[src/rtl/mips_run_ctrl_if.sv]
// ----------------------------------------------------------------------------
// mips_run_ctrl_if
// Bundles the control/observation signals between a run controller and the
// environment that owns the core (host side).
//
// Handshake semantics: start and step are single-cycle pulses sampled on the
// rising clock edge; there is no ready/ack. Outputs are levels, except
// core_en, which follows step combinationally while single-stepping.
//
// Signals (host view):
//   start      host -> ctrl  pulse, begin/restart a run
//   step_mode  host -> ctrl  1 = single-step, 0 = free run
//   step       host -> ctrl  pulse, advance one cycle in single-step
//   pc         core -> ctrl  current PC of the controlled core
//   halt_pc    host -> ctrl  PC that terminates the run
//   core_reset ctrl -> core  active-high synchronous core reset
//   core_en    ctrl -> core  core clock enable
//   busy       ctrl -> host  high in RESET, RUN, STEP_WAIT
//   done       ctrl -> host  high in DONE
//   timeout    ctrl -> host  run ended by cycle limit
//   cycle_cnt  ctrl -> host  enabled core cycles in current/last run
//   dbg_state  ctrl -> host  encoded FSM state for observation
// ----------------------------------------------------------------------------
interface mips_run_ctrl_if #(
    parameter int PC_W  = 32,
    parameter int CNT_W = 32
);
    logic             start;
    logic             step_mode;
    logic             step;
    logic [PC_W-1:0]  pc;
    logic [PC_W-1:0]  halt_pc;
    logic             core_reset;
    logic             core_en;
    logic             busy;
    logic             done;
    logic             timeout;
    logic [CNT_W-1:0] cycle_cnt;
    logic [2:0]       dbg_state;

    modport master (
        output start, step_mode, step, pc, halt_pc,
        input  core_reset, core_en, busy, done, timeout, cycle_cnt, dbg_state
    );

    modport slave (
        input  start, step_mode, step, pc, halt_pc,
        output core_reset, core_en, busy, done, timeout, cycle_cnt, dbg_state
    );
endinterface

[src/rtl/mips_run_ctrl.sv]
// ----------------------------------------------------------------------------
// mips_run_ctrl
// Run controller for a MIPS core: holds the core in reset after start, then
// lets it run freely or single-step, and stops it when the PC hits halt_pc,
// the PC stays unchanged for HALT_STABLE enabled cycles, or TIMEOUT enabled
// cycles have elapsed. In DONE the core is frozen (no reset, no enable) so
// its state can be inspected.
//
// Ports:
//   clk    rising-edge clock
//   reset  asynchronous active-low reset of this block
//   bus    mips_run_ctrl_if.slave (start/step inputs, pc compare inputs,
//          core_reset/core_en/status outputs, dbg_state)
// ----------------------------------------------------------------------------
module mips_run_ctrl #(
    parameter int PC_W        = 32,
    parameter int CNT_W       = 32,
    parameter int RST_CYCLES  = 4,
    parameter int HALT_STABLE = 8,
    parameter int TIMEOUT     = 100000
) (
    input  logic           clk,
    input  logic           reset,
    mips_run_ctrl_if.slave bus
);

    typedef enum logic [2:0] {
        S_IDLE      = 3'd0,
        S_RESET     = 3'd1,
        S_RUN       = 3'd2,
        S_STEP_WAIT = 3'd3,
        S_DONE      = 3'd4
    } state_e;

    localparam logic [7:0]       RST_C    = 8'(RST_CYCLES);
    localparam logic [7:0]       STABLE_C = 8'(HALT_STABLE);
    localparam logic [CNT_W-1:0] LIMIT_C  = CNT_W'(TIMEOUT);

    state_e           state_q, state_d;
    logic [7:0]       hold_q, hold_d;
    logic [CNT_W-1:0] cnt_q, cnt_d;
    logic             timeout_q, timeout_d;
    logic [PC_W-1:0]  prev_pc_q, prev_pc_d;
    logic             prev_valid_q, prev_valid_d;
    logic [7:0]       stable_q, stable_d;

    logic             core_reset;
    logic             core_en;
    logic             busy;
    logic             done;
    logic             enter_reset;
    logic [CNT_W-1:0] cnt_inc;
    logic [7:0]       stable_inc;
    logic             hit_a, hit_b, hit_c;

    always_ff @(posedge clk or negedge reset) begin
        if (!reset) begin
            state_q      <= S_IDLE;
            hold_q       <= '0;
            cnt_q        <= '0;
            timeout_q    <= 1'b0;
            prev_pc_q    <= '0;
            prev_valid_q <= 1'b0;
            stable_q     <= '0;
        end else begin
            state_q      <= state_d;
            hold_q       <= hold_d;
            cnt_q        <= cnt_d;
            timeout_q    <= timeout_d;
            prev_pc_q    <= prev_pc_d;
            prev_valid_q <= prev_valid_d;
            stable_q     <= stable_d;
        end
    end

    always_comb begin
        state_d      = state_q;
        hold_d       = hold_q;
        cnt_d        = cnt_q;
        timeout_d    = timeout_q;
        prev_pc_d    = prev_pc_q;
        prev_valid_d = prev_valid_q;
        stable_d     = stable_q;
        core_reset   = 1'b0;
        core_en      = 1'b0;
        busy         = 1'b0;
        done         = 1'b0;
        enter_reset  = 1'b0;

        // Candidate updates for an enabled cycle; committed only when core_en.
        cnt_inc    = cnt_q + 1'b1;
        stable_inc = (prev_valid_q && (bus.pc == prev_pc_q)) ? stable_q + 1'b1 : 8'd0;
        hit_a      = (bus.pc == bus.halt_pc);
        hit_b      = (stable_inc == STABLE_C);
        hit_c      = (cnt_inc == LIMIT_C);

        unique case (state_q)
            S_IDLE: begin
                core_reset = 1'b1;
                if (bus.start) enter_reset = 1'b1;
            end
            S_RESET: begin
                core_reset = 1'b1;
                busy       = 1'b1;
                // hold_q was loaded with RST_CYCLES on entry, so leaving when
                // it reads 1 gives exactly RST_CYCLES cycles in this state.
                if (hold_q <= 8'd1) begin
                    state_d = bus.step_mode ? S_STEP_WAIT : S_RUN;
                end else begin
                    hold_d = hold_q - 1'b1;
                end
            end
            S_RUN: begin
                busy    = 1'b1;
                core_en = 1'b1;
                if (bus.step_mode) state_d = S_STEP_WAIT;
            end
            S_STEP_WAIT: begin
                busy    = 1'b1;
                core_en = bus.step;
                if (!bus.step_mode) state_d = S_RUN;
            end
            S_DONE: begin
                done = 1'b1;
                if (bus.start) enter_reset = 1'b1;
            end
            default: state_d = S_IDLE;
        endcase

        if (core_en) begin
            cnt_d        = cnt_inc;
            prev_pc_d    = bus.pc;
            prev_valid_d = 1'b1;
            stable_d     = stable_inc;
            // Halting overrides any step_mode change requested this cycle.
            if (hit_a || hit_b || hit_c) begin
                state_d   = S_DONE;
                timeout_d = hit_c && !hit_a && !hit_b;
            end
        end

        if (enter_reset) begin
            state_d      = S_RESET;
            hold_d       = RST_C;
            cnt_d        = '0;
            timeout_d    = 1'b0;
            prev_valid_d = 1'b0;
            stable_d     = '0;
        end
    end

    assign bus.core_reset = core_reset;
    assign bus.core_en    = core_en;
    assign bus.busy       = busy;
    assign bus.done       = done;
    assign bus.timeout    = timeout_q;
    assign bus.cycle_cnt  = cnt_q;
    assign bus.dbg_state  = state_q;

endmodule

[src/flat_wrapper.sv]
// flat-port wrapper written by rule: the top's interface ports become plain ports
module mips_run_ctrl_flat 
#(
    parameter int PC_W        = 32,
    parameter int CNT_W       = 32,
    parameter int RST_CYCLES  = 4,
    parameter int HALT_STABLE = 8,
    parameter int TIMEOUT     = 100000
)
  (clk, reset, bus_start, bus_step_mode, bus_step, bus_pc, bus_halt_pc, bus_core_reset, bus_core_en, bus_busy, bus_done, bus_timeout, bus_cycle_cnt, bus_dbg_state);
  mips_run_ctrl_if #(.PC_W(PC_W), .CNT_W(CNT_W)) bus_i ();
  input  logic clk;
  input  logic reset;
  input wire logic [$bits(bus_i.start)-1:0] bus_start;
  input wire logic [$bits(bus_i.step_mode)-1:0] bus_step_mode;
  input wire logic [$bits(bus_i.step)-1:0] bus_step;
  input wire logic [$bits(bus_i.pc)-1:0] bus_pc;
  input wire logic [$bits(bus_i.halt_pc)-1:0] bus_halt_pc;
  output wire logic [$bits(bus_i.core_reset)-1:0] bus_core_reset;
  output wire logic [$bits(bus_i.core_en)-1:0] bus_core_en;
  output wire logic [$bits(bus_i.busy)-1:0] bus_busy;
  output wire logic [$bits(bus_i.done)-1:0] bus_done;
  output wire logic [$bits(bus_i.timeout)-1:0] bus_timeout;
  output wire logic [$bits(bus_i.cycle_cnt)-1:0] bus_cycle_cnt;
  output wire logic [$bits(bus_i.dbg_state)-1:0] bus_dbg_state;
  assign bus_i.start = bus_start;
  assign bus_i.step_mode = bus_step_mode;
  assign bus_i.step = bus_step;
  assign bus_i.pc = bus_pc;
  assign bus_i.halt_pc = bus_halt_pc;
  assign bus_core_reset = bus_i.core_reset;
  assign bus_core_en = bus_i.core_en;
  assign bus_busy = bus_i.busy;
  assign bus_done = bus_i.done;
  assign bus_timeout = bus_i.timeout;
  assign bus_cycle_cnt = bus_i.cycle_cnt;
  assign bus_dbg_state = bus_i.dbg_state;
  mips_run_ctrl #(.PC_W(PC_W), .CNT_W(CNT_W), .RST_CYCLES(RST_CYCLES), .HALT_STABLE(HALT_STABLE), .TIMEOUT(TIMEOUT)) u_core (.clk(clk), .reset(reset), .bus(bus_i));
endmodule
[config.mk]
export PLATFORM = asap7
export DESIGN_NAME = mips_run_ctrl_flat
export DESIGN_NICKNAME = d
export VERILOG_FILES = /design/src/rtl/mips_run_ctrl_if.sv /design/src/rtl/mips_run_ctrl.sv /design/src/flat_wrapper.sv
export SDC_FILE = /design/constraint.sdc
export NUM_CORES = 1
export LEC_CHECK = 0
export ABC_AREA = 0
export CAP_MARGIN = 20
export CORE_MARGIN = 1
export CORE_UTILIZATION = 64
export CORNER = TC
export DETAILED_ROUTE_END_ITERATION = 12
export DONT_BUFFER_PORTS = 1
export PLACE_DENSITY_LB_ADDON = 0.1
export SYNTH_ARGS = -nofsm -noshare
export SYNTH_HDL_FRONTEND = slang
export SYNTH_SLANG_ARGS = --single-unit
[constraint.sdc]
# times in ps, capacitances in fF
create_clock -name clk -period 530 [get_ports clk]
set_clock_uncertainty 15 [all_clocks]
set_input_delay 26.5 -clock clk [delete_from_list [all_inputs] [get_ports clk]]
set_output_delay 26.5 -clock clk [all_outputs]
set_load 1 [all_outputs]
Word level (Yosys, flattened, before mapping)
Index checks and enable logic that the tools add are counted.
W data, S select, Z words.
- bits in registers: 85
- bits of input ports: 69
- output and inout port bits: 40
- word-level logic and storage cells: 63
- add/subtract/negate cells: 3
- order comparisons: 1
- equality and inequality tests: 9
- muxes and demuxes: 27
- reduce and logical (&&, ||, !) cells: 16
- operators with widths (cell ; number):
    $eq A32 B32 Y1 ; 2
    $mux W32 ; 2
    $mux W8 ; 6
    $add A32 B1 Y32 const B ; 1
    $eq A32 B17 Y1 const B ; 1
    $mux W3 ; 6
    $pmux W3 S4 ; 1
    $mux W1 ; 11
    $add A8 B1 Y8 const B ; 1
    $eq A8 B4 Y1 const B ; 1
    $le A8 B1 Y1 const B ; 1
    $sub A8 B1 Y8 const B ; 1
    $eq A3 B2 Y1 const B ; 2
    $reduce_bool A2 Y1 ; 3
    $reduce_and A2 Y1 ; 2
    $reduce_or A2 Y1 ; 2
    $eq A3 B1 Y1 const B ; 1
    $eq A3 B3 Y1 const B ; 1
    $logic_and A1 B1 Y1 ; 3
    $logic_not A3 Y1 ; 1
    $reduce_or A3 Y1 ; 1
    $logic_not A1 Y1 ; 2
    $logic_or A1 B1 Y1 ; 2
    $ne A2 B1 Y1 const B ; 1
    $pmux W1 S2 ; 1

Depth between registers and ports, before layout
Gate-level depths: netlist (run 1).
- word-level depth: 9
- mapped depth: 10
- gate-level depth less buffers: 8

Worst setup path before layout (run 1)
No wires, ideal clock.
- path kind: register to register
- start: register u_core.cnt_q[1] (netlist: u_core.bus.cycle_cnt[1])
- end: register u_core.timeout_q (netlist: u_core.bus.timeout)
- setup time: 8.4 ps
- arrival time: 391.0 ps
- data required time: 506.6 ps
- setup slack: 115.6 ps
- stages on the path, launching flop included: 11
- path buffers: 2
- clock period less this slack: 414.4 ps
- path through: DFFASRHQNx1 > OR5x1 > BUFx3 > OR3x1 > BUFx6f > XNOR2x2 > AND5x1 > AND5x1 > AO32x2 > NOR3x1 > AO21x2
- longest elaborated chain between the ends: 7
- elaborated cells between the ends (all ways): 10
- those cells by class: add/sub: 1; eq/ne: 1; mux: 3; reduce/logical: 5
- RTL lines (item ; RTL line ; text):
    start: declaration ; mips_run_ctrl.sv:41 ; logic [CNT_W-1:0] cnt_q, cnt_d;
    start signal: assignment ; mips_run_ctrl.sv:68 ; cnt_q <= cnt_d;
    $add A32 B1 Y32 (*) ; mips_run_ctrl.sv:91 ; cnt_inc = cnt_q + 1'b1;
    $eq A32 B17 Y1 (*) ; mips_run_ctrl.sv:95 ; hit_c = (cnt_inc == LIMIT_C);
    $logic_and A1 B1 Y1 (2 in series) ; mips_run_ctrl.sv:138 ; timeout_d = hit_c && !hit_a && !hit_b;
    $mux W1 ; mips_run_ctrl.sv:136 ; if (hit_a || hit_b || hit_c) begin
    $mux W1 ; mips_run_ctrl.sv:130 ; if (core_en) begin
    $mux W1 ; mips_run_ctrl.sv:142 ; if (enter_reset) begin
    end signal: assignment ; mips_run_ctrl.sv:69 ; timeout_q <= timeout_d;
    end: declaration ; mips_run_ctrl.sv:42 ; logic timeout_q, timeout_d;
Every way passes the cells marked *; elsewhere a longest branch is shown, timed or not. The select of a mux whose other input is x is not followed.
A chain may end at the register's enable or synchronous reset.

Worst setup path after layout (run 1)
- start: register u_core.cnt_q[1] (netlist: u_core.bus.cycle_cnt[1])
- end: register u_core.state_q[2] (netlist: u_core.bus.dbg_state[2])
- longest elaborated chain between the ends: 6
- RTL lines (item ; RTL line ; text):
    $add A32 B1 Y32 ; mips_run_ctrl.sv:91 ;
    $eq A32 B17 Y1 ; mips_run_ctrl.sv:95 ;
    $logic_or A1 B1 Y1 ; mips_run_ctrl.sv:136 ;
    $mux W3 ; mips_run_ctrl.sv:136 ;
    $mux W3 ; mips_run_ctrl.sv:130 ;
    $mux W3 ; mips_run_ctrl.sv:142 ;
    named net u_core.state_d[2] ; mips_run_ctrl.sv:39 ; state_e state_q, state_d;
    end signal: assignment ; mips_run_ctrl.sv:66 ; state_q <= state_d;
    end: declaration ; mips_run_ctrl.sv:39 ;
The timed path passes the listed nets, and every way through them passes these cells.

==> impl_metrics.ini, run 1 <==
[status]
outcome = finished, final reports clean

[placement]
dp_hpwl_um = 1170
routabilityCongestion = 0.577
io_buffers = 0

[power]
p_switching_uw = 141
p_int_uw = 283
power_uw = 424
comb_power_share_pct = 26.8
powerDensity_nw_per_um2 = 4490
power_frac_clock_pct = 31.6
irDropWorstVdd_uv = 2700
p_seq_share_pct = 41.6
sw_frac_of_total_pct = 33.1
p_leak_nw = 66.5

[synth]
synth_cell_types = 40
ys.flop_type = DFFASRHQNx1
ys_warn_count = 1
syn-instance-count = 532
synth.avg_cell_area_um2 = 0.146
synthTopCellsByCount = 85 x DFFASRHQNx1, 58 x AO21x1, 47 x INVx1, 43 x NOR2x1, 36 x XNOR2x2
synth-seq-cells = 85
yosysTopAreaCell = DFFASRHQNx1
synthTopCellsByArea = DFFASRHQNx1 42%, XNOR2x2 7.4%, AO21x1 6.5%
syn-cell-area_um2 = 77.6
ys_seq_area_share_pct = 41.5
synth.most_common_cell = DFFASRHQNx1
synth_top_area_share_pct = 41.5
synthArstFlopShare_pct = 100

[timing]
fmax_ghz = 2.13
rsz0062_at_grt = false
min_period_over_period_pct = 88.8
setup_viol = 0
final_hold_viol_count = 0
relSlewSlack_pct = 36.6
tightestPinTransition_ps = 203
slew_violations = 0
tns_ps = 0
layout_min_cycle_time_ps = 471

[setup_path]
slowest_stage = DFFASRHQNx1
cp-start-kind = flop
startpoint = u_core.bus.cycle_cnt[1]$_DFFE_PN0P_
arrival_ps = 503
path_common_cell = AND5x1
endpoint_kind = flop
critical_path_class = flop to flop
worst-r2r-cell-count = 8
critical-path-max-stage-delay_ps = 77
critical_path.max_fanout = 9
cp_cell_sequence = OR5x1 -> OR3x1 -> XNOR2x2 -> AND5x1 -> AND5x1 -> AO32x2 -> AO21x1 -> BUFx2
worst_path_dominant_cell_family = simple AND/OR/NAND/NOR gates
r2r-start = u_core.bus.cycle_cnt[1]$_DFFE_PN0P_
critical_path_buf_inv_count = 1
critical_path_depth = 8
required_ps = 563

[min_path]
holdPathStages = 5
min_from = bus_step_mode
min-delay-path-class = primary input to flop

[clock_network]
clk_latency_ps = 65
cts.sinks = 85
cts_buffer_depth = 2
cts_buffers = 9
cts_root_buf = BUFx4
path_clk_slew_ps = 26
htreeDepth = 3
cts_tree = built

[finish]
area_growth_pct = 21.7
drive_gt1_share_pct = 37.2
insertedDiodeCount = 0
fin_nets = 812

[detailed_routing]
drt_iter0_drc = 171
via_per_inst = 7.55
wl_per_cell_um = 2.27
drt_wl_total_um = 1880
final_antenna_net_count = 0
drcViolationCount = 0
vias = 6248
dr.pass1.iters = 4

[floorplan]
initial_core_util_pct = 65.6
die_area_um2 = 169
die_x_um = 13.0
die_h_um = 13.0
fp-row-count = 40
core_um2 = 118
ioPinCount = 109

[global_route]
grt_pass1_vias = 5804
grt_max_degree = 86
grt_pass1_wl_um = 2910
gr-total-overflow = 0
grt_usage_pct = 13.6

[run]
drv_cap = 0
## per-stage QoR
step | std cells | instance area, um2 | util (%) | hold slack, ps | setup WS [ps]
floorplan | 616 | 81.3 | - | -9.66 | 116
global placement | 675 | 82.0 | 69.3 | -7.52 | 76.5
detailed placement | 675 | 82.0 | 69.3 | -8.31 | 69.1
CTS | 828 | 94.4 | 79.8 | 0.149 | 64.5
global route | 828 | 94.4 | 79.8 | 2.85 | 52.8
finish | 828 | 94.4 | 79.8 | 2.48 | 59.4
## power groups by stage
| stage | sequential [mW] | clock (mW) | combinational [mW] |
|---|---|---|---|
| after detailed placement | 0.180 | 0 | 0.0873 |
| after global placement | 0.179 | 0 | 0.0866 |
| after CTS | 0.176 | 0.135 | 0.111 |
| after floorplan | 0.176 | 0 | 0.0826 |
| final | 0.176 | 0.134 | 0.114 |
| after global routing | 0.178 | 0.140 | 0.118 |
## worst register-to-register path, stage by stage (launching register included)
cell and delay (ps):
DFFASRHQNx1 77, OR5x1 75, OR3x1 73, XNOR2x2 49, AND5x1 42, AND5x1 43, AO32x2 41, AO21x1 23
BUFx2 18
## state kept, by name, summed over array words and instances (netlist names)
name,cells
u_core.bus.cycle_cnt,32
u_core.bus.dbg_state,3
u_core.bus.timeout,1
u_core.hold_q,8
u_core.prev_pc_q,32
u_core.prev_valid_q,1
u_core.stable_q,8
## final timing paths
kind,end,slack (ps)
max in group asynchronous,u_core.hold_q[0]$_DFFE_PN0P_,452
min in group asynchronous,u_core.bus.cycle_cnt[29]$_DFFE_PN0P_,8
worst min-delay path,u_core.bus.dbg_state[0]$_DFF_PN0_,2
worst max-delay path,u_core.bus.dbg_state[2]$_DFF_PN0_,59
worst max register to register,u_core.bus.dbg_state[2]$_DFF_PN0_,59
worst min register to register,u_core.hold_q[7]$_DFFE_PN0P_,39
## layout make-up
type,instances,area (um2)
clock buffers,14,1.81
clock inverters,2,0.423
flip-flops and latches,85,32.2
multi-input cells,374,41.3
repair buffers,139,10.4
fillers,529,23.9
well taps,80,2.33
inverters,49,2.19
tie cells,85,3.72
## metal layers
layer / routed length, um / vias up / track usage, %
M1: - / 2198 / -
M2: 567 / 3391 / 29.2
M3: 957 / 561 / 28.5
M4: 264 / 98 / 4.76
M5: 95 / 0 / 4.03
M6: 0 / 0 / 0
M7: 0 / - / 0
## cells in the final DEF (no fill, tap or decap), types with 7 or more instances in the layout
cell type / Yosys / routed
XOR2x2: 19 / 19
OR2x2: 12 / 12
DFFASRHQNx1: 85 / 85
AO21x1: 58 / 58
OA21x2: 21 / 21
AOI21x1: 7 / 7
AND5x1: 8 / 8
BUFx4: 0 / 9
OAI21x1: 20 / 20
AO32x1: 9 / 9
AND4x1: 20 / 20
BUFx2: 20 / 136
OR4x1: 11 / 11
TIEHIx1: 1 / 85
AND2x2: 15 / 15
AND3x1: 15 / 15
INVx1: 47 / 47
OR3x1: 18 / 18
NOR2x1: 43 / 43
NAND2x1: 21 / 21
XNOR2x2: 36 / 36
## cell families after synthesis
logic type                after synthesis  synth area share (%)
buffers and inverters                  72                  5.17
other                                   1                0.0564
DFF                                    85                  41.5
and+or+nand+nor                       175                  21.6
xor gates and xnor gates               55                  11.4
AOI/OAI and AO/OA                     144                  20.3
## repair_timing
action	in CTS	in global routing
setup buffers	0	0
endpoints found under the hold margin	127	0
hold buffers	137	0
No activity file was read; power rests on OpenSTA's default activity.
==> inputs of run 2 (changes only) <==
--- a/config.mk
+++ b/config.mk
@@ -12,6 +12,7 @@
 export CORNER = TC
 export DETAILED_ROUTE_END_ITERATION = 12
 export DONT_BUFFER_PORTS = 1
+export GPL_TIMING_DRIVEN = 0
 export PLACE_DENSITY_LB_ADDON = 0.1
 export SYNTH_ARGS = -nofsm -noshare
 export SYNTH_HDL_FRONTEND = slang
==> impl_metrics.ini, run 2 (synthesized netlist as in run 1, its figures left out) <==
[detailed_routing]
via_per_inst = 7.65
vias = 6487
drt_wl_total_um = 2070
final_antenna_net_count = 0
wl_per_cell_um = 2.44
drcViolationCount = 0
drt_iter0_drc = 167
dr.pass1.iters = 5

[placement]
placed_cells = 696
place_ws_ps = 92.4
dp_hpwl_um = 1280
io_buffers = 0
routabilityCongestion = 0.583
place_area_um2 = 83.6

[power]
irDropWorstVdd_uv = 3060
powerDensity_nw_per_um2 = 4310
p_int_uw = 268
p_seq_share_pct = 42.7
sw_frac_of_total_pct = 34.8
p_leak_nw = 68.4
comb_power_share_pct = 28.9
power_uw = 411
power_frac_clock_pct = 28.4
p_switching_uw = 143

[clock_network]
cts_root_buf = BUFx4
cts_buffers = 9
htreeDepth = 3
cts.sinks = 85
path_clk_slew_ps = 28
clk_latency_ps = 66
cts_tree = built
cts_buffer_depth = 2

[setup_path]
critical_path_class = flop to flop
worst-r2r-cell-count = 10
slowest_stage = DFFASRHQNx1
critical_path.max_fanout = 9
r2r-end = u_core.bus.dbg_state[2]$_DFF_PN0_
r2r-start = u_core.bus.cycle_cnt[1]$_DFFE_PN0P_
rrSetupSlack_ps = 82
path_common_cell = AND5x1
cp-start-kind = flop
critical-path-max-stage-delay_ps = 78
arrival_ps = 481
cp_cell_sequence = OR5x1 -> BUFx3 -> OR3x1 -> BUFx6f -> XNOR2x2 -> AND5x1 -> AND5x1 -> AO32x2 -> AO21x1 -> BUFx2
startpoint = u_core.bus.cycle_cnt[1]$_DFFE_PN0P_
endpoint_kind = flop
endpoint = u_core.bus.dbg_state[2]$_DFF_PN0_
required_ps = 563

[floorplan]
initial_core_util_pct = 65.6
fp-row-count = 40
core_um2 = 118
die_area_um2 = 169
die_x_um = 13.0
die_h_um = 13.0
ioPinCount = 109

[min_path]
min_from = bus_pc[24]
min-delay-path-class = primary input to flop

[timing]
final_hold_viol_count = 0
tightestPinTransition_ps = 146
tns_ps = 0
setup_slack_ps = 81.7
hold_ws_ps = 1.71
min_period_over_period_pct = 84.6
rsz0062_at_grt = false
setup_viol = 0
fmax_ghz = 2.23
slew_violations = 0
layout_min_cycle_time_ps = 448
relSlewSlack_pct = 54.4

[global_route]
m3_usage_pct = 31.6
grt_usage_pct = 14.9
grt_pass1_wl_um = 3120
gr-total-overflow = 0
grt_max_degree = 86
grt_busiest_layer = M2
grt_pass1_vias = 6014
m4_usage_pct = 4.50
grt_util_m2_pct = 32.3

[status]
outcome = finished, final reports clean

[finish]
final_cell_mix = 156 x BUFx2, 85 x DFFASRHQNx1, 85 x TIEHIx1
layout_commonest_cell = BUFx2
multi_input_comb_area_um2 = 41.3
nFillCells = 536
stdcell_count = 848
seq_area_um2 = 32.2
insertedDiodeCount = 0
final_core_util_pct = 80.6
fin_nets = 833
drive_gt1_share_pct = 38.8
fin_area_um2 = 95.4
area_growth_pct = 22.9

[run]
drv_cap = 0
[run 2: how the worst min path moves through the flow]
| stage | endpoint | depth (start not counted) |
|---|---|---|
| after floorplan | u_core.bus.cycle_cnt[0]$_DFFE_PN0P_ | 0 |
| after global placement | u_core.bus.cycle_cnt[18]$_DFFE_PN0P_ | 0 |
| after detailed placement | u_core.bus.cycle_cnt[17]$_DFFE_PN0P_ | 0 |
| after CTS | u_core.prev_pc_q[24]$_DFFE_PN0P_ | 4 |
| after global routing | u_core.prev_pc_q[24]$_DFFE_PN0P_ | 4 |
| final | u_core.prev_pc_q[24]$_DFFE_PN0P_ | 4 |
[run 2: cell type report]
class	instances	share of cell area [%]
Multi-Input combinational cell	374	43.3
Sequential cell	85	33.8
Timing Repair Buffer	137	10.7
Tie cell	85	3.90
Tap cell	80	2.44
Inverter	49	2.28
Buffer	23	1.93
Clock buffer	12	1.44
Clock inverter	3	0.244
[run 2: what timing repair did]
item                                   in CTS  in global routing
setup buffers                               0                  0
hold buffers                              137                  0
endpoints found under the hold margin     123                  0
[run 2: layer usage]
metal	vias to the layer above	routed length [um]
M1	2240	-
M2	3481	598
M3	652	1040
M4	112	322
M5	2	103
M6	0	0
M7	-	0
[run 2: critical path, delay by kind of cell, from the launching register on]
family | cells | cell delay [ps]
and+or+nand+nor | 4 | 170
DFF | 1 | 78
buffers and inverters | 3 | 69
AOI/OAI and AO/OA | 2 | 62
xor gates and xnor gates | 1 | 34
[run 2: power groups by stage]
stage	Clock, mW	Combinational [mW]	Sequential [mW]
final	0.117	0.119	0.176
after global routing	0.120	0.123	0.177
after CTS	0.114	0.115	0.175
after detailed placement	0	0.0915	0.179
after global placement	0	0.0905	0.179
after floorplan	0	0.0826	0.176
==> inputs of run 3 (changes only) <==
==> constraint.sdc (replaced) <==
# times in ps, capacitances in fF
create_clock -name clk -period 430 [get_ports clk]
set_clock_uncertainty 15 [all_clocks]
set_input_delay 21.5 -clock clk [delete_from_list [all_inputs] [get_ports clk]]
set_output_delay 21.5 -clock clk [all_outputs]
set_load 1 [all_outputs]
==> impl_metrics.ini, run 3 (synthesized netlist as in run 1, its figures left out) <==
[power]
p_seq_share_pct = 41.0
irDropWorstVdd_uv = 4290
p_leak_nw = 71.5
comb_power_share_pct = 31.5
p_int_uw = 340
p_switching_uw = 178
power_frac_clock_pct = 27.5
powerDensity_nw_per_um2 = 5330
sw_frac_of_total_pct = 34.4

[timing]
slew_violations = 0
setup_slack_ps = 7.58
rsz0062_at_grt = false
tns_ps = 0
layout_min_cycle_time_ps = 422
tightestPinTransition_ps = 143
min_period_over_period_pct = 98.2
relSlewSlack_pct = 55.4
setup_viol = 0
final_hold_viol_count = 3
fmax_ghz = 2.37
hold_ws_ps = -1.76

[placement]
place_area_um2 = 83.6
placed_cells = 696
dp_hpwl_um = 1280
routabilityCongestion = 0.583
io_buffers = 0
place_ws_ps = -7.59

[clock_network]
cts_buffer_depth = 2
clk_latency_ps = 66
cts_tree = built
cts_root_buf = BUFx4
cts_buffers = 9
path_clk_slew_ps = 29
cts.sinks = 85
htreeDepth = 3

[global_route]
grt_max_degree = 86
grt_usage_pct = 15.2
grt_pass1_wl_um = 3170
gr-total-overflow = 0
grt_pass1_vias = 6039

[detailed_routing]
dr.pass1.iters = 4
drt_iter0_drc = 194
via_per_inst = 7.66
vias = 6631
drcViolationCount = 0
final_antenna_net_count = 0
drt_wl_total_um = 2120
wl_per_cell_um = 2.45

[setup_path]
endpoint_kind = flop
critical-path-max-stage-delay_ps = 82
arrival_ps = 472
critical_path_buf_inv_count = 1
critical_path.max_fanout = 9
cp_cell_sequence = OR4x1 -> OR3x1 -> BUFx6f -> XNOR2x2 -> AND5x1 -> AND5x1 -> AO32x2 -> NOR3x1 -> AO21x2
path_common_cell = AND5x1
slowest_stage = DFFASRHQNx1
worst_path_dominant_cell_family = simple AND/OR/NAND/NOR gates
cp-start-kind = flop
required_ps = 479
critical_path_class = flop to flop

[finish]
area_growth_pct = 25.1
drive_gt1_share_pct = 40.3
layout_commonest_cell = BUFx2
stdcell_count = 866
insertedDiodeCount = 0
final_core_util_pct = 82.0
fin_nets = 851
nFillCells = 531
final_cell_mix = 156 x BUFx2, 85 x DFFASRHQNx1, 85 x TIEHIx1
fin_area_um2 = 97.1

[status]
violations = negative hold slack
outcome = complete, but fails checks

[floorplan]
die_h_um = 13.0
die_x_um = 13.0
core_um2 = 118
die_area_um2 = 169
initial_core_util_pct = 65.6
fp-row-count = 40
ioPinCount = 109

[min_path]
min-delay-path-class = primary input to async pin

[run]
drv_cap = 0
[run 3: worst paths after layout]
| kind | from | to | slack, ps | cells after the start |
|---|---|---|---|---|
| max | u_core.bus.cycle_cnt[5]$_DFFE_PN0P_ | u_core.bus.timeout$_DFFE_PN0P_ | 8 | 9 |
| min | reset | u_core.prev_pc_q[7]$_DFFE_PN0P_ | -2 | 4 |
| max reg2reg | u_core.bus.cycle_cnt[5]$_DFFE_PN0P_ | u_core.bus.timeout$_DFFE_PN0P_ | 8 | 9 |
| min reg2reg | u_core.hold_q[7]$_DFFE_PN0P_ | u_core.hold_q[7]$_DFFE_PN0P_ | 40 | 1 |
| max in group asynchronous | reset | u_core.bus.cycle_cnt[3]$_DFFE_PN0P_ | 347 | 4 |
| min in group clk | bus_start | u_core.bus.dbg_state[2]$_DFF_PN0_ | 3 | 5 |
[run 3: layer usage]
metal | track usage [%] | vias to the layer above | routed length [um]
M4 | 4.91 | 106 | 350
M7 | 0 | - | 0
M3 | 32.9 | 720 | 1080
M2 | 32.0 | 3530 | 597
M6 | 0 | 0 | 0
M5 | 4.33 | 0 | 96
M1 | - | 2275 | -
[run 3: per-stage QoR]
step	total power, mW	hold slack (ps)
3_3_place_gp	0.332	-12.5
3_5_place_dp	0.334	-12.7
4_1_cts	0.505	1.46
5_1_grt	0.530	2.40
2_1_floorplan	0.319	-14.7
6_report	0.518	-1.76
[run 3: layout make-up]
| type | instances | area [um2] | area share (%) |
|---|---|---|---|
| Tie cell | 85 | 3.72 | 3.83 |
| Sequential cell | 85 | 32.2 | 33.2 |
| Tap cell | 80 | 2.33 | 2.40 |
| Timing Repair Buffer | 155 | 11.7 | 12.1 |
| Multi-Input combinational cell | 374 | 41.3 | 42.6 |
| Clock inverter | 3 | 0.233 | 0.240 |
| Clock buffer | 12 | 1.37 | 1.41 |
| Buffer | 23 | 1.92 | 1.98 |
| Inverter | 49 | 2.17 | 2.24 |
[run 3: worst min-delay path, stage by stage]
cell and delay [ps]:
BUFx2 13, BUFx2 16, BUFx8 20, BUFx8 47
[run 3: timing repair]
action,in CTS,in global routing
hold buffers,139,0
hold endpoints to repair,123,0
pin swaps,0,6
setup buffers,7,9
endpoints found under the setup margin,2,3
[run 3: power by group through the flow]
stage	Sequential, mW	Clock (mW)	Combinational, mW
after floorplan	0.217	0	0.102
after global routing	0.213	0.148	0.168
after CTS	0.213	0.140	0.153
final	0.212	0.142	0.163
after detailed placement	0.221	0	0.113
after global placement	0.220	0	0.111
